File: src/rtl/rv_pkg.sv
// rtl/rv_pkg.sv - shared integer-core constants for the writeback/regfile boundary
//
// Purpose: single definition of data width, register addressing and the
// control-flow opcodes, so the writeback stage's ctrl flag and the regfile
// agree on what "control-flow" means.
// Ports: none (package).
package rv_pkg;

    localparam int XLEN       = 32;
    localparam int REG_ADDR_W = 5;
    localparam int NREG       = 32;

    localparam logic [REG_ADDR_W-1:0] REG_X0 = '0;

    // Major opcodes that count as control-flow at retire.
    localparam logic [6:0] OPC_BR   = 7'b1100011;
    localparam logic [6:0] OPC_JAL  = 7'b1101111;
    localparam logic [6:0] OPC_JALR = 7'b1100111;

    // Used by the writeback stage to produce i_wb_ctrl.
    function automatic logic is_ctrl_opcode(input logic [6:0] opc);
        return (opc == OPC_BR) || (opc == OPC_JAL) || (opc == OPC_JALR);
    endfunction

endpackage

File: src/rtl/wb_retire_counter.sv
// rtl/wb_retire_counter.sv - wrapping retire event counter with synchronous clear
//
// Purpose: counts single-cycle increment events; wraps modulo 2^CNT_W.
// A clear in the same cycle as an increment wins, the event is dropped.
// Ports:
//   i_clk    in   1      clock
//   i_reset  in   1      asynchronous, active-low reset
//   i_clr    in   1      synchronous clear
//   i_inc    in   1      increment by one this edge
//   o_cnt    out  CNT_W  current count
module wb_retire_counter #(
    parameter int CNT_W = 32
) (
    input  logic             i_clk,
    input  logic             i_reset,
    input  logic             i_clr,
    input  logic             i_inc,
    output logic [CNT_W-1:0] o_cnt
);

    logic [CNT_W-1:0] r_cnt;

    always_ff @(posedge i_clk or negedge i_reset) begin
        if (!i_reset) begin
            r_cnt <= '0;
        end else if (i_clr) begin
            r_cnt <= '0;
        end else if (i_inc) begin
            r_cnt <= r_cnt + CNT_W'(1);
        end
    end

    assign o_cnt = r_cnt;

endmodule

File: src/rtl/wb_regfile.sv
// rtl/wb_regfile.sv - integer register file with write-first bypass and retire counters
//
// Purpose: sinks the writeback commit interface, serves two combinational
// decode read ports (same-cycle writeback data forwarded), a registered
// debug read port, and instret / control-flow retire counters.
// Ports:
//   i_clk, i_reset              clock, asynchronous active-low reset
//   i_wb_valid/rd_wren/rd_addr  writeback slot valid, write enable, destination
//   i_wb_data_wb, i_wb_ctrl     writeback data, control-flow flag
//   i_rs1_addr/o_rs1_data       decode read port 1 (combinational)
//   i_rs2_addr/o_rs2_data       decode read port 2 (combinational)
//   i_dbg_addr/o_dbg_data       debug read port (1-cycle latency)
//   i_cnt_clr                   synchronous clear of both counters
//   o_instret, o_ctrl_ret       committed / committed control-flow counts
module wb_regfile
    import rv_pkg::*;
#(
    parameter int XLEN  = rv_pkg::XLEN,
    parameter int NREG  = rv_pkg::NREG,
    parameter int CNT_W = 32
) (
    input  logic                  i_clk,
    input  logic                  i_reset,
    input  logic                  i_wb_valid,
    input  logic                  i_wb_rd_wren,
    input  logic [REG_ADDR_W-1:0] i_wb_rd_addr,
    input  logic [XLEN-1:0]       i_wb_data_wb,
    input  logic                  i_wb_ctrl,
    input  logic [REG_ADDR_W-1:0] i_rs1_addr,
    input  logic [REG_ADDR_W-1:0] i_rs2_addr,
    output logic [XLEN-1:0]       o_rs1_data,
    output logic [XLEN-1:0]       o_rs2_data,
    input  logic [REG_ADDR_W-1:0] i_dbg_addr,
    output logic [XLEN-1:0]       o_dbg_data,
    input  logic                  i_cnt_clr,
    output logic [CNT_W-1:0]      o_instret,
    output logic [CNT_W-1:0]      o_ctrl_ret
);

    logic [XLEN-1:0] r_regs [NREG];
    logic [XLEN-1:0] r_dbg_data;
    logic            w_commit;
    logic [XLEN-1:0] w_rs1_data;
    logic [XLEN-1:0] w_rs2_data;
    logic [XLEN-1:0] w_dbg_data;

    // Qualified by reset so that, while reset is held, the bypass path
    // cannot leak writeback data onto the read ports.
    assign w_commit = i_reset & i_wb_valid & i_wb_rd_wren & (i_wb_rd_addr != REG_X0);

    // Write-first read: x0 is zero, a matching commit forwards its data,
    // otherwise the stored value.
    function automatic logic [XLEN-1:0] f_read(
        input logic [REG_ADDR_W-1:0] addr,
        input logic                  commit,
        input logic [REG_ADDR_W-1:0] wr_addr,
        input logic [XLEN-1:0]       wr_data,
        input logic [XLEN-1:0]       stored
    );
        if (addr == REG_X0) begin
            return '0;
        end else if (commit && (addr == wr_addr)) begin
            return wr_data;
        end else begin
            return stored;
        end
    endfunction

    always_comb begin
        w_rs1_data = f_read(i_rs1_addr, w_commit, i_wb_rd_addr, i_wb_data_wb, r_regs[i_rs1_addr]);
        w_rs2_data = f_read(i_rs2_addr, w_commit, i_wb_rd_addr, i_wb_data_wb, r_regs[i_rs2_addr]);
        w_dbg_data = f_read(i_dbg_addr, w_commit, i_wb_rd_addr, i_wb_data_wb, r_regs[i_dbg_addr]);
    end

    assign o_rs1_data = w_rs1_data;
    assign o_rs2_data = w_rs2_data;

    always_ff @(posedge i_clk or negedge i_reset) begin
        if (!i_reset) begin
            for (int i = 0; i < NREG; i++) begin
                r_regs[i] <= '0;
            end
        end else if (w_commit) begin
            r_regs[i_wb_rd_addr] <= i_wb_data_wb;
        end
    end

    // Capturing the bypassed value makes the debug read at edge E reflect
    // the write performed at that same edge.
    always_ff @(posedge i_clk or negedge i_reset) begin
        if (!i_reset) begin
            r_dbg_data <= '0;
        end else begin
            r_dbg_data <= w_dbg_data;
        end
    end

    assign o_dbg_data = r_dbg_data;

    wb_retire_counter #(.CNT_W(CNT_W)) u_instret (
        .i_clk   (i_clk),
        .i_reset (i_reset),
        .i_clr   (i_cnt_clr),
        .i_inc   (i_wb_valid),
        .o_cnt   (o_instret)
    );

    wb_retire_counter #(.CNT_W(CNT_W)) u_ctrl_ret (
        .i_clk   (i_clk),
        .i_reset (i_reset),
        .i_clr   (i_cnt_clr),
        .i_inc   (i_wb_valid & i_wb_ctrl),
        .o_cnt   (o_ctrl_ret)
    );

endmodule

File: config.mk
export PLATFORM = ihp-sg13g2
export DESIGN_NAME = wb_regfile
export DESIGN_NICKNAME = d
export VERILOG_FILES = /design/src/rtl/rv_pkg.sv /design/src/rtl/wb_retire_counter.sv /design/src/rtl/wb_regfile.sv
export SDC_FILE = /design/constraint.sdc
export NUM_CORES = 2
export LEC_CHECK = 0
export BUFFER_PORTS_ARGS = -buffer_cell sg13g2_buf_2
export CAP_MARGIN = 25
export CORE_MARGIN = 35
export CORE_UTILIZATION = 45
export DETAILED_ROUTE_END_ITERATION = 16
export SLEW_MARGIN = 20
export SYNTH_ARGS = -nofsm -noshare
export SYNTH_HDL_FRONTEND = slang
export SYNTH_SLANG_ARGS = --single-unit
File: constraint.sdc
create_clock -name i_clk -period 2.8 [get_ports i_clk]
set_input_delay 0.28 -clock i_clk [delete_from_list [all_inputs] [get_ports i_clk]]
set_output_delay 0.28 -clock i_clk [all_outputs]
set_load 0.01 [all_outputs]
Word level (Yosys, flattened, before mapping)

Index checks and enable logic that the tools add are counted.

Register bits after elaboration: 1,120

Reductions and logical operators: 10
Equal/unequal tests: 3
Add/subtract/negate cells: 2
Magnitude comparators: 5
Bitwise gates (word level): 8
Muxes and demuxes: 22

Operators with widths:

| operator                                           | count |
|---|---|
| bitwise mux 1024 bit                               | 1 |
| two-way mux 32 bit                                 | 17 |
| binary-select mux 32 bit (select 5 bit)            | 3 |
| demux 32 bit (select 5 bit)                        | 1 |
| adder 32 x 1 -> 32 bit, second input constant      | 2 |
| >= comparator 6 bit, second input constant         | 4 |
| NOT 5 -> 6 bit                                     | 4 |
| == test 5 bit                                      | 3 |
| zero test 5 bit                                    | 3 |
| < comparator 6 x 1 -> 1 bit, second input constant | 1 |
| nonzero test 5 bit                                 | 1 |
| bitwise AND 1 bit                                  | 4 |
| logical AND 1 bit                                  | 4 |
| nonzero test 2 bit                                 | 2 |

Longest topological paths before layout

Depth after elaboration: 6
Gate-level depth with buffers: 10
Gate-level depth less buffers: 5

By module

Synthesis repeated with hierarchy kept, for this count alone.

Cells, all modules: 5,317
Area, all modules: 123,780.6 µm²

Modules (own cells, without submodules):

| module            | cells an instance | times used | area each (µm²) |
|---|---|---|---|
| wb_regfile        | 4,927             | 1          | 117,125.4 |
| wb_retire_counter | 195               | 2          | 3,327.6 |

Least setup slack after synthesis

Ideal clock, no wire load.

Path type: input-to-output
From: input port i_rs1_addr[2]
To: output port o_rs1_data[0]
Stages: 7
Setup slack: 1.178 ns
Data arrival time: 1.342 ns
Cells stage by stage: buf_4 buf_4 buf_2 mux4_1 mux2_1 a221oi_1 o21ai_1

Longest elaborated chain between the ends: 6

Ends and longest elaborated chain:

| element                                                | RTL line         | RTL |
|---|---|---|
| from (decl)                                            | wb_regfile.sv:29 | `input logic [REG_ADDR_W-1:0] i_rs1_addr,` |
| NOT 5 -> 6 bit (implied by the code)                   | wb_regfile.sv:70 | `w_rs1_data = f_read(i_rs1_addr, w_commit, i_wb_rd_addr, i_wb_data_wb, r_regs[i_rs1_addr]);` |
| binary-select mux 32 bit (select 5 bit)                | wb_regfile.sv:70 |  |
| two-way mux 32 bit (implied by the code) (2 in series) | wb_regfile.sv:70 |  |
| two-way mux 32 bit                                     | wb_regfile.sv:62 | `end else if (commit && (addr == wr_addr)) begin` |
| two-way mux 32 bit *                                   | wb_regfile.sv:60 | `if (addr == REG_X0) begin` |
| to (decl)                                              | wb_regfile.sv:31 | `output logic [XLEN-1:0] o_rs1_data,` |

Every way passes the cells marked *; elsewhere a longest branch is shown, timed or not. The select of a mux whose other input is x is not followed.

Worst setup path after layout

From: input port i_rs1_addr[0]
To: output port o_rs1_data[22]

Same word-level chain as after synthesis.

==> impl_metrics.csv <==
group,metric,value,unit
setup_path,crit_path_start_kind,"input port",
pwr,pwr-share-comb,11.2,%
clocking,cts_tree,"done",
sta,drv_fanout,1,
pwr,vdd_drop_max,13.48,mV
yosys,synth_nets,5153,
sta,tightest_slew,1117,ps
pwr,seqPwrFrac,54.0,%
place,io_buffers,217,
routing,ant_nets,0,
floorplanning,die_h,590.8,um
run_status,violations,"max-fanout violations",
place,gp_congestion,0.5763,
floorplanning,die_x,590.8,um
floorplanning,placementRows,137,
yosys,synth_ff_type,"dfrbpq_1",
place,dp_cells,5746,
sta,maxSlewViolCount,0,
finish,area_growth_syn_to_layout,10.60,%
setup_path,cp_cell_sequence,"buf_2, nor2b_1, buf_1, buf_2, a221oi_1, o21ai_1, nand4_1, nand3_1, buf_1, buf_2",
routing,dr_total_vias,50990,
pwr,pwr_density_cell,322.8,nW/um2
yosys,ys_warn_count,1,
global_route,grt_pass1_wl,494500,um
routing,wl_per_cell,60.99,um
finish,final_common_cell,"mux2_1",
sta,layout_worst_path_cycle_share,94.04,%
finish,final_core_util,50.09,%
global_route,grt_max_degree,17,
global_route,grt_pass1_vias,50630,
sta,finalSetupTns,0,ps
yosys,syn_avg_cell_area,23.95,um2
setup_path,required,2520,ps
finish,drive_above_1_share,12.39,%
hold_path,hold_depth,2,
yosys,ys_ff_latch,1088,
global_route,antenna_found_initial,10,
hold_path,holdPathEnd,"r_regs[161]$_DFFE_PN0P_",
finish,nNetsFinal,5998,
yosys,synth_cell_types,36,
pwr,p_switching,8.211,mW
pwr,clockPowerShare,34.9,%
routing,viasPerCell,8.573,
setup_path,r2r_slack,950,ps
run_status,status,"complete, but fails checks",
hold_path,holdCritPathClass,"in2reg",
clocking,cts_root_buf,"buf_16",
clocking,cts.sinks,1088,
setup_path,reg2reg_depth,7,
place,hpwlAfterDp,277400,um
finish,layout_common_cells,"1,278 x mux2_1, 1,088 x dfrbpq_1, 777 x buf_1",
clocking,insertion_delay,430,ps
global_route,grt_overflow,0,
pwr,p_sw_share,18.85,%
sta,setup_violations,0,
setup_path,cpLargestDelayFamily,"buffers and inverters",
sta,finClkSkew,15.19,ps
setup_path,path_max_fanout,8,
clocking,htree_num_levels,5,
pwr,leakage,9400,nW
hold_path,hold_start,"i_wb_data_wb[1]",
yosys,syn_area,122000,um2
setup_path,critical_path_class,"in2out",
yosys,synth_cells,5095,
floorplanning,io_pins,218,
floorplanning,taps,0,
setup_path,r2r-start,"u_instret.o_cnt[5]$_DFFE_PN0P_",
setup_path,slowest_delay,380,ps
sta,rsz0062_at_grt,"no",
floorplanning,die_area,349000,um2
setup_path,end_kind,"output pin",
sta,period_needed,2633,ps
routing,first_pass_iters,5,
sta,hold_violations,0,
pwr,totalPowerFinal,43.57,mW
sta,max_freq,0.3798,GHz
setup_path,path_common_cell,"buf_2",
routing,drc,0,
run,cap_violations,0,
clocking,cts_inserted_buffers,185,
routing,drt_iter0_markers,4675,
clocking,clockBufferDepth,4,
clocking,clkTransAtPathRegs,20,ps
finish,final_cells,5948,
setup_path,slowest_stage,"nor2b_1",
yosys,ys_seq_area_share,43.68,%
setup_path,r2r-end,"u_instret.o_cnt[11]$_DFFE_PN0P_",
floorplanning,coreArea,269500,um2
clocking,postCtsSetupRepairBufs,0,
pwr,internal_power,35.35,mW
global_route,grt_use_total,12.83,%
sta,slew_headroom,55.43,%
setup_path,crit_arrival,2350,ps
setup_path,worst-path-buf-inv,5,
routing,drt-total-wl,362700,um
floorplanning,start_util,45.29,%
-- flip-flops by register name, summed over array words and instances (netlist names) --
name	flops
r_regs	992
u_instret.o_cnt	32
o_dbg_data	32
u_ctrl_ret.o_cnt	32
-- timing repair --
action,4_1_cts,5_1_grt
endpoints found under the hold margin,14,0
hold buffers,7,0
resized for setup,0,0
-- worst register-to-register path, stage by stage, from the launching register on --
cell and delay, ps:
dfrbpq_1 240, nand4_1 230, nor3_1 450, buf_1 240
buf_1 210, nand4_1 180, xor2_1 130, nor2_1 70
-- worst max-delay path by stage --
stage	startpoint	to	slack [ps]	depth (start not counted)
floorplan	i_rs1_addr[2]	o_rs1_data[0]	1180	7
global placement	i_rs2_addr[0]	o_rs2_data[6]	200	10
detailed placement	i_rs2_addr[0]	o_rs2_data[3]	240	11
CTS	i_rs2_addr[0]	o_rs2_data[3]	240	11
global route	i_reset	o_rs1_data[24]	110	9
finish	i_rs1_addr[0]	o_rs1_data[22]	170	10
-- cell usage after synthesis (47+ instances only) --
cell type	n	share of area, %
a221oi_1	102	1.2
a22oi_1	146	1.3
buf_1	206	1.2
buf_2	218	1.6
buf_4	200	2.4
dfrbpq_1	1088	44
inv_1	96	0.43
mux2_1	1278	19
mux4_1	644	20
nand2_1	131	0.78
nand2b_1	52	0.39
nand3_1	103	0.77
nand4_1	89	0.79
nor2_1	218	1.3
nor2b_1	55	0.41
nor3_1	54	0.40
nor4_1	47	0.42
o21ai_1	97	0.72
-- per-layer routing --
metal	track usage, %	wire (um)	vias up
Metal3	21.83	170800	2579
Metal1	-	-	22700
Metal2	28.85	164600	25610
Metal5	0.1175	1450	-
Metal4	1.206	25890	97
-- power groups by stage --
stage	sequential (mW)	clock [mW]	combinational, mW
CTS	23.5	15.1	4.78
global placement	23.6	0	4.72
floorplan	23.3	0	3.32
global route	23.6	15.6	5.07
finish	23.5	15.2	4.86
detailed placement	23.6	0	4.75
-- per-stage QoR --
stage | cell area (um2) | setup WS (ps) | hold WS [ps]
2_1_floorplan | 122000 | 1178 | 315.7
3_3_place_gp | 126100 | 202.8 | 312.2
3_5_place_dp | 126100 | 242.8 | 315.2
4_1_cts | 135000 | 241.0 | 4.772
5_1_grt | 135000 | 107.0 | 15.39
6_report | 135000 | 166.8 | 138.5
-- cell families after synthesis --
family	share of synthesized area, %
simple gates	6.383
flops	43.68
xor+xnor	0.7851
buf+inv	6.391
mux	39.11
compound gates	3.650
-- cell type report --
class	instances	area [um2]
repair buffers	1318	11420
flip-flops and latches	1088	53300
multi-input cells	3247	60930
diodes	2	10.89
inverters	100	551.6
clock buffers	193	8754
fillers	14090	134500
No activity file was read; power rests on OpenSTA's default activity.
